**src/rtl/gpio_reg_pkg.sv**
```systemverilog
// Shared definitions for the GPIO register bus: register map, CTRL bit
// positions and the bus-initiator FSM state encoding.
package gpio_reg_pkg;

   localparam logic [31:0] RGPIO_IN    = 32'h00;
   localparam logic [31:0] RGPIO_OUT   = 32'h04;
   localparam logic [31:0] RGPIO_OE    = 32'h08;
   localparam logic [31:0] RGPIO_INTE  = 32'h0C;
   localparam logic [31:0] RGPIO_PTRIG = 32'h10;
   localparam logic [31:0] RGPIO_AUX   = 32'h14;
   localparam logic [31:0] RGPIO_CTRL  = 32'h18;
   localparam logic [31:0] RGPIO_INTS  = 32'h1C;
   localparam logic [31:0] RGPIO_ECLK  = 32'h20;
   localparam logic [31:0] RGPIO_NEC   = 32'h24;

   localparam int RGPIO_CTRL_INTE = 0;
   localparam int RGPIO_CTRL_INTS = 1;

   typedef enum logic [2:0] {
      ST_IDLE,
      ST_BUS,
      ST_RESP,
      ST_IRQ_BUS,
      ST_IRQ_RESP
   } state_e;

endpackage

```
**src/rtl/gpio_cmd_fifo.sv**
```systemverilog
// Synchronous command FIFO with occupancy count; the count carries one
// extra bit so a completely full FIFO is representable.
module gpio_cmd_fifo #(
   parameter int FIFO_DEPTH = 4,
   parameter int W          = 65,
   localparam int PW        = $clog2(FIFO_DEPTH)
) (
   input  logic          sysclk,
   input  logic          sysrst_n,
   input  logic          push_i,
   input  logic [W-1:0]  din_i,
   input  logic          pop_i,
   output logic [W-1:0]  dout_o,
   output logic          full_o,
   output logic          empty_o,
   output logic [PW:0]   level_o
);

   localparam logic [PW:0] FULL_LVL = (PW+1)'(FIFO_DEPTH);

   logic [W-1:0]  mem_q [FIFO_DEPTH];
   logic [PW-1:0] wr_ptr_q, rd_ptr_q;
   logic [PW:0]   level_q;
   logic          push_ok, pop_ok;

   assign full_o  = (level_q == FULL_LVL);
   assign empty_o = (level_q == '0);
   assign level_o = level_q;
   assign push_ok = push_i && !full_o;
   assign pop_ok  = pop_i && !empty_o;
   assign dout_o  = mem_q[rd_ptr_q];

   always_ff @(posedge sysclk or negedge sysrst_n) begin
      if (!sysrst_n) begin
         wr_ptr_q <= '0;
         rd_ptr_q <= '0;
         level_q  <= '0;
      end else begin
         if (push_ok) wr_ptr_q <= wr_ptr_q + PW'(1);
         if (pop_ok)  rd_ptr_q <= rd_ptr_q + PW'(1);
         case ({push_ok, pop_ok})
            2'b10:   level_q <= level_q + (PW+1)'(1);
            2'b01:   level_q <= level_q - (PW+1)'(1);
            default: level_q <= level_q;
         endcase
      end
   end

   // Storage needs no reset: pointers and level define what is valid.
   always_ff @(posedge sysclk) begin
      if (push_ok) mem_q[wr_ptr_q] <= din_i;
   end

endmodule

```
**src/rtl/gpio_bus_initiator.sv**
```systemverilog
// Host-side initiator for the GPIO register bus: queues commands, issues one
// registered single-cycle bus transaction each, and optionally services irqs.
module gpio_bus_initiator
   import gpio_reg_pkg::*;
#(
   parameter int                FIFO_DEPTH = 4,
   parameter int                ADDR_W     = 32,
   parameter int                DATA_W     = 32,
   parameter logic [ADDR_W-1:0] INTS_ADDR  = ADDR_W'(RGPIO_INTS),
   localparam int               LW         = $clog2(FIFO_DEPTH) + 1
) (
   input  logic              sysclk,
   input  logic              sysrst_n,
   input  logic              cmd_valid,
   output logic              cmd_ready,
   input  logic              cmd_we,
   input  logic [ADDR_W-1:0] cmd_addr,
   input  logic [DATA_W-1:0] cmd_wdata,
   output logic              rsp_valid,
   input  logic              rsp_ready,
   output logic [DATA_W-1:0] rsp_rdata,
   output logic [ADDR_W-1:0] rsp_addr,
   output logic              rsp_irq,
   input  logic              irq_svc_en,
   input  logic              gpio_inta_i,
   output logic              gpio_we_o,
   output logic [ADDR_W-1:0] gpio_addr_o,
   output logic [DATA_W-1:0] gpio_wdat_o,
   input  logic [DATA_W-1:0] gpio_rdat_i,
   output logic              busy,
   output logic [LW-1:0]     fifo_level
);

   localparam int FW = 1 + ADDR_W + DATA_W;

   state_e            state_q;
   logic              irq_block_q;
   logic              rsp_valid_q, rsp_irq_q;
   logic [DATA_W-1:0] rsp_rdata_q;
   logic [ADDR_W-1:0] rsp_addr_q;
   logic              gpio_we_q;
   logic [ADDR_W-1:0] gpio_addr_q;
   logic [DATA_W-1:0] gpio_wdat_q;

   logic              fifo_full, fifo_empty, fifo_pop, irq_take;
   logic [FW-1:0]     fifo_dout;
   logic              f_we;
   logic [ADDR_W-1:0] f_addr;
   logic [DATA_W-1:0] f_wdata;

   assign {f_we, f_addr, f_wdata} = fifo_dout;

   // Interrupt service outranks queued commands; one service per assertion.
   assign irq_take = irq_svc_en && gpio_inta_i && !irq_block_q;
   assign fifo_pop = (state_q == ST_IDLE) && !irq_take && !fifo_empty;

   gpio_cmd_fifo #(
      .FIFO_DEPTH (FIFO_DEPTH),
      .W          (FW)
   ) u_fifo (
      .sysclk   (sysclk),
      .sysrst_n (sysrst_n),
      .push_i   (cmd_valid),
      .din_i    ({cmd_we, cmd_addr, cmd_wdata}),
      .pop_i    (fifo_pop),
      .dout_o   (fifo_dout),
      .full_o   (fifo_full),
      .empty_o  (fifo_empty),
      .level_o  (fifo_level)
   );

   always_ff @(posedge sysclk or negedge sysrst_n) begin
      if (!sysrst_n) begin
         state_q     <= ST_IDLE;
         irq_block_q <= 1'b0;
         rsp_valid_q <= 1'b0;
         rsp_irq_q   <= 1'b0;
         rsp_rdata_q <= '0;
         rsp_addr_q  <= '0;
         gpio_we_q   <= 1'b0;
         gpio_addr_q <= '0;
         gpio_wdat_q <= '0;
      end else begin
         if (!gpio_inta_i) irq_block_q <= 1'b0;
         case (state_q)
            ST_IDLE: begin
               if (irq_take) begin
                  gpio_addr_q <= INTS_ADDR;
                  gpio_we_q   <= 1'b0;
                  state_q     <= ST_IRQ_BUS;
               end else if (!fifo_empty) begin
                  gpio_addr_q <= f_addr;
                  gpio_wdat_q <= f_wdata;
                  gpio_we_q   <= f_we;
                  state_q     <= ST_BUS;
               end
            end
            ST_BUS: begin
               gpio_we_q <= 1'b0;
               if (gpio_we_q) begin
                  state_q <= ST_IDLE;
               end else begin
                  rsp_rdata_q <= gpio_rdat_i;
                  rsp_addr_q  <= gpio_addr_q;
                  rsp_irq_q   <= 1'b0;
                  rsp_valid_q <= 1'b1;
                  state_q     <= ST_RESP;
               end
            end
            ST_IRQ_BUS: begin
               rsp_rdata_q <= gpio_rdat_i;
               rsp_addr_q  <= gpio_addr_q;
               rsp_irq_q   <= 1'b1;
               rsp_valid_q <= 1'b1;
               state_q     <= ST_IRQ_RESP;
            end
            ST_RESP: begin
               if (rsp_ready) begin
                  rsp_valid_q <= 1'b0;
                  state_q     <= ST_IDLE;
               end
            end
            ST_IRQ_RESP: begin
               if (rsp_ready) begin
                  rsp_valid_q <= 1'b0;
                  state_q     <= ST_IDLE;
                  // A line already low has ended its episode; leave unblocked.
                  if (gpio_inta_i) irq_block_q <= 1'b1;
               end
            end
            default: state_q <= ST_IDLE;
         endcase
      end
   end

   assign cmd_ready   = !fifo_full;
   assign rsp_valid   = rsp_valid_q;
   assign rsp_rdata   = rsp_rdata_q;
   assign rsp_addr    = rsp_addr_q;
   assign rsp_irq     = rsp_irq_q;
   assign gpio_we_o   = gpio_we_q;
   assign gpio_addr_o = gpio_addr_q;
   assign gpio_wdat_o = gpio_wdat_q;
   assign busy        = (state_q != ST_IDLE) || !fifo_empty;

endmodule

```
**config.mk**
```make
export PLATFORM = ihp-sg13g2
export DESIGN_NAME = gpio_bus_initiator
export DESIGN_NICKNAME = d
export VERILOG_FILES = /design/src/rtl/gpio_reg_pkg.sv /design/src/rtl/gpio_cmd_fifo.sv /design/src/rtl/gpio_bus_initiator.sv
export SDC_FILE = /design/constraint.sdc
export NUM_CORES = 1
export LEC_CHECK = 0
export ABC_AREA = 0
export BUFFER_PORTS_ARGS = -buffer_cell sg13g2_buf_2
export CAP_MARGIN = 20
export CORE_MARGIN = 20
export CORE_UTILIZATION = 57
export CTS_CLUSTER_SIZE = 8
export DETAILED_ROUTE_END_ITERATION = 10
export MAX_ROUTING_LAYER = Metal4
export PLACE_DENSITY = 0.82
export SYNTH_ARGS = -nofsm -noshare
export SYNTH_HDL_FRONTEND = slang
export SYNTH_SLANG_ARGS = --single-unit
```
**constraint.sdc**
```tcl
create_clock -name sysclk -period 1.18 [get_ports sysclk]
set_input_delay 0.118 -clock sysclk [delete_from_list [all_inputs] [get_ports sysclk]]
set_output_delay 0.118 -clock sysclk [all_outputs]
set_load 0.02 [all_outputs]
```
Word-level counts from Yosys, hierarchy flattened
Memories as Yosys holds them, arrays and structs flattened.
Index checks and enable logic that the tools add are counted.
Storage, ports and cells
  flip-flop bits (word level): 142
  RAM bits: 260
  input bits: 103
  output and inout bits: 136
  logic and storage cells: 81
  memories: 1
Memories
  u_fifo.mem_q: depth 4, width 65, read ports 1, clocked after Yosys merged registers in 0, wr ports 1, RTL line gpio_cmd_fifo.sv:21  | logic [W-1:0] mem_q [FIFO_DEPTH];
Operators by class
  $add $sub $neg: 4
  equal/unequal tests: 11
  muxes and demuxes: 26
  bitwise logic cells: 2
  reduce and logical (&&, ||, !) cells: 25
Operator list (count)
  32-bit 2-to-1 mux: 4
  32-bit case mux with 2 select lines: 2
  3-bit case mux with 4 select lines: 1
  1-bit 2-to-1 mux: 11
  3-bit 2-to-1 mux: 3
  2-bit AND reduction: 4
  3-bit by 2-bit == test with 1-bit output, second input constant: 2
  3-bit == test, second input constant: 2
  1-bit logical AND: 6
  3-bit logical NOT: 2
  3-bit case mux with 2 select lines: 1
  3-bit AND reduction: 2
  2-bit nonzero test: 3
  3-bit nonzero test: 2
  2-bit by 1-bit adder with 2-bit output, second input constant: 2
  1-bit logical NOT: 4
  2-bit by 1-bit != test with 1-bit output, second input constant: 2
  1-bit case mux with 2 select lines: 2
  3-bit by 1-bit adder with 3-bit output, second input constant: 1
  3-bit by 1-bit == test with 1-bit output, second input constant: 1
  3-bit != test, second input constant: 1
  1-bit case mux with 3 select lines: 1
  3-bit by 1-bit subtractor with 3-bit output, second input constant: 1
  2-bit by 1-bit == test with 1-bit output, second input constant: 1
  other kinds (6): 7

Depth between registers and ports, before layout
Gate-level depths: netlist of run 1.
  word-level depth: 8
  gate-level depth with buffers: 9
  gate-level depth less buffers: 4

Cells and area by module
Synthesis of run 1 repeated with hierarchy kept, for this count alone.
Unflattened totals
  cell total of the unflattened synthesis: 1076
  area, all modules: 31820.8 um^2
By module, submodules not included
  gpio_cmd_fifo: instances 1, cells each 685, area an instance 22050.4 um^2, seq. area each 13080.0 um^2
  gpio_bus_initiator: instances 1, cells each 391, area an instance 9770.4 um^2, seq. area each 6613.5 um^2

Least setup slack after synthesis of run 1
OpenSTA, ideal clock, no wires.
  kind: reg-to-reg
  start point: register u_fifo.level_q[0] (netlist: u_fifo.level_o[0])
  end point: memory u_fifo.mem_q[2][14]
  arrival: 1.057 ns
  path slack: 0.001 ns
  cell stages (with the launch flop): 9
  path buffers: 4
  path through: dfrbpq_1 > buf_8 > nor2_2 > nand2_1 > nand4_1 > buf_2 > buf_8 > buf_8 > mux2_1
Between the ends
  word-level cells in the longest chain between the ends: 5
RTL lines
  start, declared: RTL line gpio_cmd_fifo.sv:23  | logic [PW:0] level_q;
  start signal, assigned: RTL line gpio_cmd_fifo.sv:42  | 2'b10: level_q <= level_q + (PW+1)'(1);
  start signal, assigned: RTL line gpio_cmd_fifo.sv:43  | 2'b01: level_q <= level_q - (PW+1)'(1);
  start signal, assigned: RTL line gpio_cmd_fifo.sv:44  | default: level_q <= level_q;
  3-bit == test: RTL line gpio_cmd_fifo.sv:26  | assign full_o = (level_q == FULL_LVL);
  1-bit logical NOT
  net cmd_ready: RTL line gpio_bus_initiator.sv:15  | output logic cmd_ready,
  1-bit logical AND: RTL line gpio_cmd_fifo.sv:29  | assign push_ok = push_i && !full_o;
  1-bit 2-to-1 mux: RTL line gpio_cmd_fifo.sv:51  | if (push_ok) mem_q[wr_ptr_q] <= din_i;
  1-bit 2-to-1 mux (not written as such): RTL line gpio_cmd_fifo.sv:51
  end, declared: RTL line gpio_cmd_fifo.sv:21
The timed path passes the listed nets, and every way through them passes these cells.

Worst setup path after layout of run 1
  start point: register state_q[2]
  end point: register rsp_rdata_q[27] (netlist: rsp_rdata[27])
Between the ends
  word-level cells in the longest chain between the ends: 3
  elaborated cells between the ends (all ways): 6
  classes of those cells: 3 x eq/ne; 1 x mux; 2 x reduce/logical
RTL lines
  start, declared: RTL line gpio_bus_initiator.sv:36  | state_e state_q;
  start signal, assigned: RTL line gpio_bus_initiator.sv:74  | state_q <= ST_IDLE;
  start signal, assigned: RTL line gpio_bus_initiator.sv:90  | state_q <= ST_IRQ_BUS;
  start signal, assigned: RTL line gpio_bus_initiator.sv:95  | state_q <= ST_BUS;
  3-bit by 1-bit == test with 1-bit output or 3-bit by 2-bit == test with 1-bit output (tied branches): RTL line gpio_bus_initiator.sv:85  | case (state_q)
  2-bit != test (no source line) or 2-bit nonzero test (tied branches)
  2-bit AND reduction (no source line)
  end signal, assigned: RTL line gpio_bus_initiator.sv:103  | rsp_rdata_q <= gpio_rdat_i;
  end signal, assigned: RTL line gpio_bus_initiator.sv:111  | rsp_rdata_q <= gpio_rdat_i;
  end, declared: RTL line gpio_bus_initiator.sv:39  | logic [DATA_W-1:0] rsp_rdata_q;
Parallel ways exist; a longest one is shown, timed or not.
A chain may end at the register's enable or synchronous reset.

==> impl_metrics.env, run 1 <==
export IMPL_status="finished clean"
export IMPL_timing_final_crit_share=0.969
export IMPL_finalSetupViolations=0
export IMPL_hpwlAfterDp_um=42200
export IMPL_most_common_library_cells_after_synthesis="sg13g2_dfrbpq_1 (402), sg13g2_mux2_1 (358), sg13g2_mux4_1 (65)"
export IMPL_final_period_minus_worst_setup_slack_ps=1140
export IMPL_synth_mux_area_frac=0.285
export IMPL_synth_ff_type="sg13g2_dfrbpq_1"
export IMPL_fin_skew_ps=9.19
export IMPL_rows=61
export IMPL_htree_levels=3
export IMPL_yosys_warnings=1
export IMPL_finalHoldViolCount=0
export IMPL_setup_worst_path_start_class="flip-flop"
export IMPL_numPlacedInstances=1647
export IMPL_global_route_wire_length_before_repair_um=89800
export IMPL_slew_violations=0
export IMPL_clock_tree_buf_depth=3
export IMPL_kind_of_critical_path="flip-flop to flip-flop"
export IMPL_antenna_found_initial=0
export IMPL_floorplan_initialDensity=0.582
export IMPL_metal2Wirelength_um=33800
export IMPL_place_port_buffers=238
export IMPL_gp_congestion=0.703
export IMPL_routed_wire_length_per_instance_um=32.9
export IMPL_instances_no_fill=1825
export IMPL_fin_util=0.754
export IMPL_p_per_area_nw_per_um2=1460
export IMPL_synthesis_area_sq_um=31500
export IMPL_synth_compound_gate_area_share=0.0166
export IMPL_synthTopCellsByArea="sg13g2_dfrbpq_1 (62%), sg13g2_mux2_1 (21%), sg13g2_mux4_1 (7.9%), sg13g2_buf_8 (3.4%), sg13g2_nand2_1 (0.97%)"
export IMPL_crit_fanout=8
export IMPL_io_pins=239
export IMPL_yosys_area_top_type="sg13g2_dfrbpq_1"
export IMPL_worstMarginPinSlew_ps=311
export IMPL_dr_pass1_iters=4
export IMPL_drtAntennaViolNets=0
export IMPL_cts_num_sinks=402
export IMPL_grt_pass1_vias=11700
export IMPL_layout_area_overhead_vs_synth_pct=29.5
export IMPL_final_layout_size_suffix_gt1_frac=0.231
export IMPL_yosys_register_bits=402
export IMPL_cts_buffers=60
export IMPL_globalRouteTotalUtil=0.138
export IMPL_simple_gate_portion_of_the_synthesized_area=0.0201
export IMPL_synthesis_instances=1073
export IMPL_route_metal3_wl_um=25100
export IMPL_synth_most_common_cell="sg13g2_dfrbpq_1"
export IMPL_synth_xor_area_share=0.00230
export IMPL_list_of_cells_traversed_by_the_critical_path="inv_2 -> nand2_1 -> nor2_2 -> buf_8 -> buf_4 -> buf_4 -> mux2_1"
export IMPL_max_cap_violations=0
export IMPL_worst_endpoint_arrival_ps=1350
export IMPL_core_area_sq_um=54100
export IMPL_floorplan_tapcells=0
export IMPL_finalWirelength_um=60000
export IMPL_total_power_mw=59.7
export IMPL_fp_dieArea_sq_um=75700
export IMPL_chipWidth_um=275
export IMPL_multi_input_logic_area_sq_um=10200
export IMPL_timing_max_slew_rel_slack=0.876
export IMPL_worst_path_max_delay_cell="sg13g2_dfrbpq_1"
export IMPL_post_route_drc_count=0
export IMPL_grt_max_degree=9
export IMPL_amount_of_wire_on_metal4_after_detailed_routing_um=1060
export IMPL_worstSetupEndpointType="flip-flop"
export IMPL_clk_pin_slew_worst_paths_ps=30
export IMPL_fin_nets=1924
export IMPL_ctsRootBufferMaster="sg13g2_buf_8"
export IMPL_rsz_0062_raised_after_global_routing="true"
export IMPL_cts_tree="done"
export IMPL_leakagePower_nw=1230
export IMPL_synthDominantCellAreaShare=0.625
export IMPL_clk_latency_ps=330
export IMPL_seq_area_frac_synth=0.625
export IMPL_critical_path_most_common_cell="sg13g2_buf_4"
export IMPL_mean_cell_area_of_the_mapped_netlist_sq_um=29.4
export IMPL_routed_via_density=5.83
export IMPL_register_area_sq_um=19700
export IMPL_layout_filler_cells=1913
export IMPL_num_antenna_cells=0
export IMPL_overflow=0
export IMPL_hold_path_class="input pin to flip-flop"
export IMPL_critical_path_max_stage_delay_ps=220
export IMPL_main_combinational_cell_family_by_area_after_synthesis="multiplexers"
export IMPL_die_height_um=275
export IMPL_synth_cell_types=33
export IMPL_clock_fmax_ghz=0.874
export IMPL_cp_data_required_time_ps=1390
export IMPL_ir_worst_vdd_mv=29.4
export IMPL_initialDrtViolationCount=398
export IMPL_vias=10600
export IMPL_drv_fanout=0
==> power breakdown <==
part	total [mW]	switching (mW)	internal [mW]
clock network	11.4	3.90	7.52
logic	18.0	7.20	10.8
registers	30.4	2.57	27.8
total	59.7	13.7	46.1
==> stage by stage <==
stage | setup slack (ps) | TNS [ps] | cell area, sq um | hold WS [ps]
after detailed placement | -106 | -808 | 36200 | 282
final | 36.1 | 0 | 40800 | 56.3
after CTS | -5.20 | -9.12 | 40600 | -15.0
after floorplan | 0.906 | 0 | 33400 | 207
after global routing | -24.4 | -148 | 40800 | 36.4
after global placement | 38.2 | 0 | 36200 | 274
==> cell usage in the layout (no fill, tap or decap), types with 39 or more instances in the layout <==
cell / instances
sg13g2_inv_1: 39
sg13g2_nand2_1: 40
sg13g2_dfrbpq_1: 396
sg13g2_buf_1: 65
sg13g2_dlygate4sd3_1: 98
sg13g2_mux2_1: 358
sg13g2_buf_16: 60
sg13g2_buf_8: 54
sg13g2_buf_2: 271
sg13g2_tiehi: 260
sg13g2_mux4_1: 65
==> logic make-up (layout without fill, tap and decap cells) <==
logic type | after synthesis | count (layout)
muxes | 423 | 423
DFF | 402 | 402
buffers and inverters | 114 | 607
and+or+nand+nor | 75 | 75
AOI/OAI and AO/OA | 53 | 53
xor gates and xnor gates | 5 | 5
other | 1 | 260
==> layer usage <==
| layer | track usage | up-vias | share of wire |
|---|---|---|---|
| Metal1 | - | 5509 | - |
| Metal2 | 0.258 | 4994 | 0.56 |
| Metal3 | 0.153 | 138 | 0.42 |
| Metal4 | 0.000451 | 0 | 0.018 |
| Metal5 | - | - | 0 |
==> what timing repair did <==
item                       CTS  global route
hold buffers                94             4
pin swaps                    0             5
setup endpoints to repair   14           190
resized for setup            7            26
hold endpoints to repair   257            10
setup buffers                1            14
==> sequential cells by signal (all words and copies together) (netlist names) <==
register         cells
irq_block_q          1
rsp_addr            32
rsp_rdata           32
rsp_valid            1
u_fifo.rd_ptr_q      2
rsp_irq              1
gpio_wdat_o         32
u_fifo.mem_q       260
u_fifo.wr_ptr_q      2
state_q              3
u_fifo.level_o       3
gpio_addr_o         32
gpio_we_o            1
==> worst max-delay path, delay by kind of cell, from the launching register on <==
family | cells | cell delay, ps
multiplexers | 1 | 190
buffers and inverters | 4 | 420
flip-flops | 1 | 220
AND/OR/NAND/NOR | 2 | 180
==> final timing paths <==
kind	startpoint	endpoint	slack, ps	cells after the start
worst max-delay path	state_q[2]	rsp_rdata[27]	40	7
worst min-delay path	cmd_valid	u_fifo.wr_ptr_q[1]	60	4
worst max register to register	state_q[2]	rsp_rdata[27]	40	7
worst min register to register	irq_block_q	irq_block_q	300	2
max in group asynchronous	sysrst_n	rsp_addr[31]	550	4
min in group asynchronous	sysrst_n	gpio_addr_o[18]	220	2
==> final cells by class <==
cell class	instances	area share
Multi-Input combinational cell	556	0.250
Clock buffer	66	0.0685
Inverter	40	0.00538
Timing Repair Buffer	501	0.147
Sequential cell	402	0.483
Tie cell	260	0.0462
Power figures use the tool's default switching activity.
==> inputs of run 2 (changes only) <==
- CORE_UTILIZATION: 57 -> 51
- PLACE_DENSITY: 0.82 -> 0.74
==> impl_metrics.env, run 2 (same netlist as run 1, synthesis figures left out) <==
export IMPL_status="finished clean"
export IMPL_worstMarginPinSlew_ps=408
export IMPL_cp_data_required_time_ps=1390
export IMPL_post_route_drc_count=0
export IMPL_p_clk_frac=0.193
export IMPL_power_net_switching_mw=13.3
export IMPL_gp_congestion=0.715
export IMPL_fp_dieArea_sq_um=83300
export IMPL_fin_skew_ps=8.47
export IMPL_setup_worst_path_start_class="flip-flop"
export IMPL_crit_fanout=8
export IMPL_rows=65
export IMPL_die_height_um=289
export IMPL_clk_pin_slew_worst_paths_ps=30
export IMPL_htree_levels=3
export IMPL_total_power_mw=59.1
export IMPL_critical_path_max_stage_delay_ps=190
export IMPL_grt_max_degree=9
export IMPL_cts_buffers=60
export IMPL_routed_wire_length_per_instance_um=31.4
export IMPL_clock_tree_buf_depth=3
export IMPL_global_route_wire_length_before_repair_um=87200
export IMPL_seqPwrFrac=0.509
export IMPL_cts_tree="done"
export IMPL_p_per_area_nw_per_um2=1450
export IMPL_hpwlAfterDp_um=41600
export IMPL_worst_path_stages=6
export IMPL_critical_path_most_common_cell="sg13g2_buf_8"
export IMPL_cts_num_sinks=402
export IMPL_vias=10400
export IMPL_largest_reg_flops=260
export IMPL_layout_cells_most_common_list="sg13g2_dfrbpq_1 (399), sg13g2_mux2_1 (358), sg13g2_buf_2 (278)"
export IMPL_clock_fmax_ghz=0.884
export IMPL_finalHoldViolCount=0
export IMPL_slew_violations=0
export IMPL_max_cap_violations=0
export IMPL_largest_register_by_flop_count="u_fifo.mem_q"
export IMPL_drtAntennaViolNets=0
export IMPL_grt_pass1_vias=11700
export IMPL_instances_no_fill=1820
export IMPL_routed_via_density=5.71
export IMPL_leakagePower_nw=1650
export IMPL_worst_r2r_cell_count=6
export IMPL_final_common_cell="sg13g2_dfrbpq_1"
export IMPL_p_comb_frac=0.298
export IMPL_timing_final_crit_share=0.959
export IMPL_p_int_mw=45.8
export IMPL_final_period_minus_worst_setup_slack_ps=1130
export IMPL_rsz_0062_raised_after_global_routing="true"
export IMPL_critical_path_top_delay_family="buffers and inverters"
export IMPL_layout_area_overhead_vs_synth_pct=29.1
export IMPL_drv_fanout=0
export IMPL_regToRegEndpoint="u_fifo.mem_q[0][58]"
export IMPL_power_switching_share=0.225
export IMPL_timing_max_slew_rel_slack=0.837
export IMPL_worst_r2r_startpoint="u_fifo.level_o[0]"
export IMPL_launch_point_of_the_worst_path="u_fifo.level_o[0]"
export IMPL_ir_worst_vdd_mv=19.3
export IMPL_kind_of_critical_path="flip-flop to flip-flop"
export IMPL_chipWidth_um=289
export IMPL_critical_path_buf_inv_count=2
export IMPL_ctsRootBufferMaster="sg13g2_buf_8"
export IMPL_list_of_cells_traversed_by_the_critical_path="nor2_2 -> a21o_1 -> nor3_2 -> buf_8 -> buf_8 -> mux2_1"
export IMPL_worst_endpoint_arrival_ps=1340
export IMPL_hold_path_class="input pin to flip-flop"
export IMPL_finalSetupViolations=0
export IMPL_num_antenna_cells=0
export IMPL_floorplan_tapcells=0
export IMPL_worst_path_max_delay_cell="sg13g2_dfrbpq_1"
export IMPL_overflow=0
export IMPL_clk_latency_ps=330
export IMPL_fin_nets=1919
export IMPL_dr_pass1_iters=5
export IMPL_reg2reg_slack_ps=50
export IMPL_numPlacedInstances=1644
export IMPL_hold_worst_slack_ps=43.1
export IMPL_final_tns_setup_ps=0
export IMPL_io_pins=239
export IMPL_worstSetupEndpointType="flip-flop"
export IMPL_antenna_found_initial=0
export IMPL_floorplan_initialDensity=0.517
export IMPL_place_port_buffers=238
export IMPL_initialDrtViolationCount=396
export IMPL_final_layout_size_suffix_gt1_frac=0.234
export IMPL_globalRouteTotalUtil=0.122
export IMPL_finalWirelength_um=57100
export IMPL_core_area_sq_um=61000
export IMPL_timing_critical_path_to="u_fifo.mem_q[0][58]"
==> run 2: worst min-delay path by stage <==
| stage | startpoint | endpoint | slack (ps) | depth (start not counted) |
|---|---|---|---|---|
| global placement | irq_block_q | irq_block_q | 280 | 2 |
| floorplan | gpio_inta_i | irq_block_q | 210 | 1 |
| CTS | rsp_ready | state_q[2] | 10 | 4 |
| finish | cmd_valid | u_fifo.wr_ptr_q[1] | 40 | 4 |
| global route | rsp_ready | state_q[2] | 20 | 4 |
| detailed placement | irq_block_q | irq_block_q | 280 | 2 |
==> run 2: layer usage <==
metal | routed length, um | global-route usage | up-vias
Metal1 | - | - | 5496
Metal2 | 31100 | 0.219 | 4802
Metal3 | 25200 | 0.141 | 90
Metal4 | 811 | 0.000205 | 0
Metal5 | 0 | - | -
==> run 2: repair_timing <==
| action | in CTS | in global routing |
|---|---|---|
| pin swaps | 3 | 2 |
| hold buffers | 98 | 0 |
| endpoints found under the setup margin | 44 | 114 |
| setup buffers | 4 | 8 |
| resized for setup | 11 | 25 |
| endpoints found under the hold margin | 286 | 0 |
==> run 2: cell type report <==
type,instances,area (sq um)
tie,260,1890
inverter,40,218
clock buffer,66,2800
multi-input combinational,556,10200
fill,2532,20300
timing repair buffer,496,5870
sequential,402,19700
==> run 2: power by group through the flow <==
stage                     combinational [mW]  clock (mW)  sequential [mW]
after floorplan                         12.0           0             30.6
after global placement                  16.8           0             30.1
after detailed placement                17.0           0             30.3
after CTS                               17.6        11.5             30.1
after global routing                    18.9        12.0             30.6
final                                   17.6        11.4             30.1
==> run 2: per-stage QoR <==
step,cell area (sq um),setup WS (ps),utilization
after floorplan,33400,0.906,-
after global placement,36000,-9.14,0.590
after detailed placement,36000,-26.3,0.590
after CTS,40500,-6.22,0.664
after global routing,40700,-39.8,0.667
final,40700,48.8,0.667
==> run 2: worst reg2reg max path, stage delays in order, from the launching register on <==
cell             delay (ps)
sg13g2_dfrbpq_1         190
sg13g2_nor2_2            60
sg13g2_a21o_1           140
sg13g2_nor3_2           180
sg13g2_buf_8            160
sg13g2_buf_8            110
sg13g2_mux2_1           170
==> inputs of run 3 (changes only) <==
- MAX_ROUTING_LAYER: Metal4 -> unset
==> impl_metrics.env, run 3 (same netlist as run 1, synthesis figures left out) <==
export IMPL_status="finished clean"
export IMPL_floorplan_tapcells=0
export IMPL_hold_worst_slack_ps=43.5
export IMPL_fp_dieArea_sq_um=83300
export IMPL_global_route_wire_length_before_repair_um=87000
export IMPL_worst_hold_startpoint="rsp_ready"
export IMPL_core_area_sq_um=61000
export IMPL_layout_cells_most_common_list="sg13g2_dfrbpq_1 (399), sg13g2_mux2_1 (358), sg13g2_buf_2 (278)"
export IMPL_clk_pin_slew_worst_paths_ps=30
export IMPL_ir_worst_vdd_mv=19.3
export IMPL_p_per_area_nw_per_um2=1460
export IMPL_finalWirelength_um=57300
export IMPL_floorplan_initialDensity=0.517
export IMPL_final_common_cell="sg13g2_dfrbpq_1"
export IMPL_rsz_0062_raised_after_global_routing="true"
export IMPL_final_tns_setup_ps=0
export IMPL_overflow=0
export IMPL_worstSetupEndpointType="flip-flop"
export IMPL_route_top_layer_used="Metal4"
export IMPL_num_antenna_cells=0
export IMPL_htree_levels=3
export IMPL_post_route_drc_count=0
export IMPL_cts_num_sinks=402
export IMPL_total_power_mw=59.2
export IMPL_cp_data_required_time_ps=1390
export IMPL_power_net_switching_mw=13.4
export IMPL_metal2Wirelength_um=31800
export IMPL_drtAntennaViolNets=0
export IMPL_vias=10400
export IMPL_hpwlAfterDp_um=41600
export IMPL_leakagePower_nw=1650
export IMPL_largest_register_by_flop_count="u_fifo.mem_q"
export IMPL_routed_via_density=5.69
export IMPL_die_height_um=289
export IMPL_layout_area_overhead_vs_synth_pct=29.1
export IMPL_instances_no_fill=1820
export IMPL_p_int_mw=45.8
export IMPL_grt_max_degree=9
export IMPL_chipWidth_um=289
export IMPL_ctsRootBufferMaster="sg13g2_buf_8"
export IMPL_worstMarginPinSlew_ps=403
export IMPL_gp_congestion=0.572
export IMPL_dr_pass1_iters=4
export IMPL_seqPwrFrac=0.509
export IMPL_rows=65
export IMPL_numPlacedInstances=1644
export IMPL_p_comb_frac=0.298
export IMPL_layout_filler_cells=2532
export IMPL_final_period_minus_worst_setup_slack_ps=1130
export IMPL_clock_fmax_ghz=0.883
export IMPL_timing_final_crit_share=0.960
export IMPL_drv_fanout=0
export IMPL_launch_point_of_the_worst_path="u_fifo.level_o[1]"
export IMPL_clk_latency_ps=330
export IMPL_cts_buffers=60
export IMPL_globalRouteTotalUtil=0.0881
export IMPL_fin_nets=1919
export IMPL_grt_pass1_vias=11700
export IMPL_largest_reg_flops=260
export IMPL_setup_worst_path_start_class="flip-flop"
export IMPL_hold_path_class="input pin to flip-flop"
export IMPL_finalSetupViolations=0
export IMPL_antenna_found_initial=0
export IMPL_placed_instance_area_sq_um=36000
export IMPL_worst_r2r_startpoint="u_fifo.level_o[1]"
export IMPL_io_pins=239
export IMPL_initialDrtViolationCount=400
export IMPL_place_port_buffers=238
export IMPL_power_switching_share=0.226
export IMPL_clock_tree_buf_depth=3
export IMPL_layout_cell_area_non_filler_sq_um=40700
export IMPL_final_layout_size_suffix_gt1_frac=0.234
export IMPL_crit_fanout=8
export IMPL_route_metal3_wl_um=25200
export IMPL_cts_tree="done"
export IMPL_slew_violations=0
export IMPL_kind_of_critical_path="flip-flop to flip-flop"
export IMPL_timing_max_slew_rel_slack=0.839
export IMPL_routed_wire_length_per_instance_um=31.5
export IMPL_max_cap_violations=0
export IMPL_amount_of_wire_on_metal4_after_detailed_routing_um=331
export IMPL_finalHoldViolCount=0
export IMPL_fin_skew_ps=9.58
export IMPL_worst_endpoint_arrival_ps=1350
export IMPL_p_clk_frac=0.193
[run 3: cell counts in the layout (fill, tap and decap cells not counted)]
Identical to the previous run, type by type.
[run 3: through the flow]
| step | worst slack (ps) | util |
|---|---|---|
| CTS | -6.22 | 0.664 |
| global route | -40.3 | 0.667 |
| finish | 47.2 | 0.667 |
| global placement | -9.14 | 0.590 |
| floorplan | 0.906 | - |
| detailed placement | -26.3 | 0.590 |
[run 3: worst paths after layout]
| check | end | slack, ps | cells after the start |
|---|---|---|---|
| worst max-delay path | gpio_wdat_o[14] | 50 | 6 |
| min in group asynchronous | irq_block_q | 80 | 1 |
| worst max register to register | gpio_wdat_o[14] | 50 | 6 |
| worst min register to register | irq_block_q | 290 | 2 |
| worst min-delay path | state_q[2] | 40 | 4 |
| max in group asynchronous | gpio_addr_o[15] | 630 | 3 |
[run 3: power by group through the flow]
stage / clock [mW] / sequential (mW) / combinational, mW
6_report: 11.4 / 30.1 / 17.6
5_1_grt: 12.0 / 30.6 / 18.9
4_1_cts: 11.5 / 30.1 / 17.6
3_5_place_dp: 0 / 30.3 / 17.0
3_3_place_gp: 0 / 30.1 / 16.8
2_1_floorplan: 0 / 30.6 / 12.0
[run 3: repair_timing]
item / CTS / global route
pin swaps: 3 / 2
endpoints found under the setup margin: 44 / 114
gates resized for setup: 11 / 25
setup buffers: 4 / 8
hold buffers: 98 / 0
hold endpoints to repair: 286 / 0
[run 3: cell type report]
cell class | instances | area (sq um) | area share
Tie cell | 260 | 1890 | 0.0464
Timing Repair Buffer | 496 | 5870 | 0.144
Multi-Input combinational cell | 556 | 10200 | 0.251
Sequential cell | 402 | 19700 | 0.484
Clock buffer | 66 | 2800 | 0.0688
Inverter | 40 | 218 | 0.00535
[run 3: worst max-delay path, stage by stage, from the launching register on]
cell             delay [ps]
sg13g2_dfrbpq_1         190
sg13g2_buf_2            130
sg13g2_or3_1            130
sg13g2_and3_2           170
sg13g2_buf_8            110
sg13g2_buf_4            130
sg13g2_mux2_1           160
[run 3: per-layer routing]
metal / vias up / track usage
Metal5: - / 0
Metal2: 4816 / 0.219
Metal4: 0 / 0.000205
Metal1: 5494 / -
Metal3: 53 / 0.141
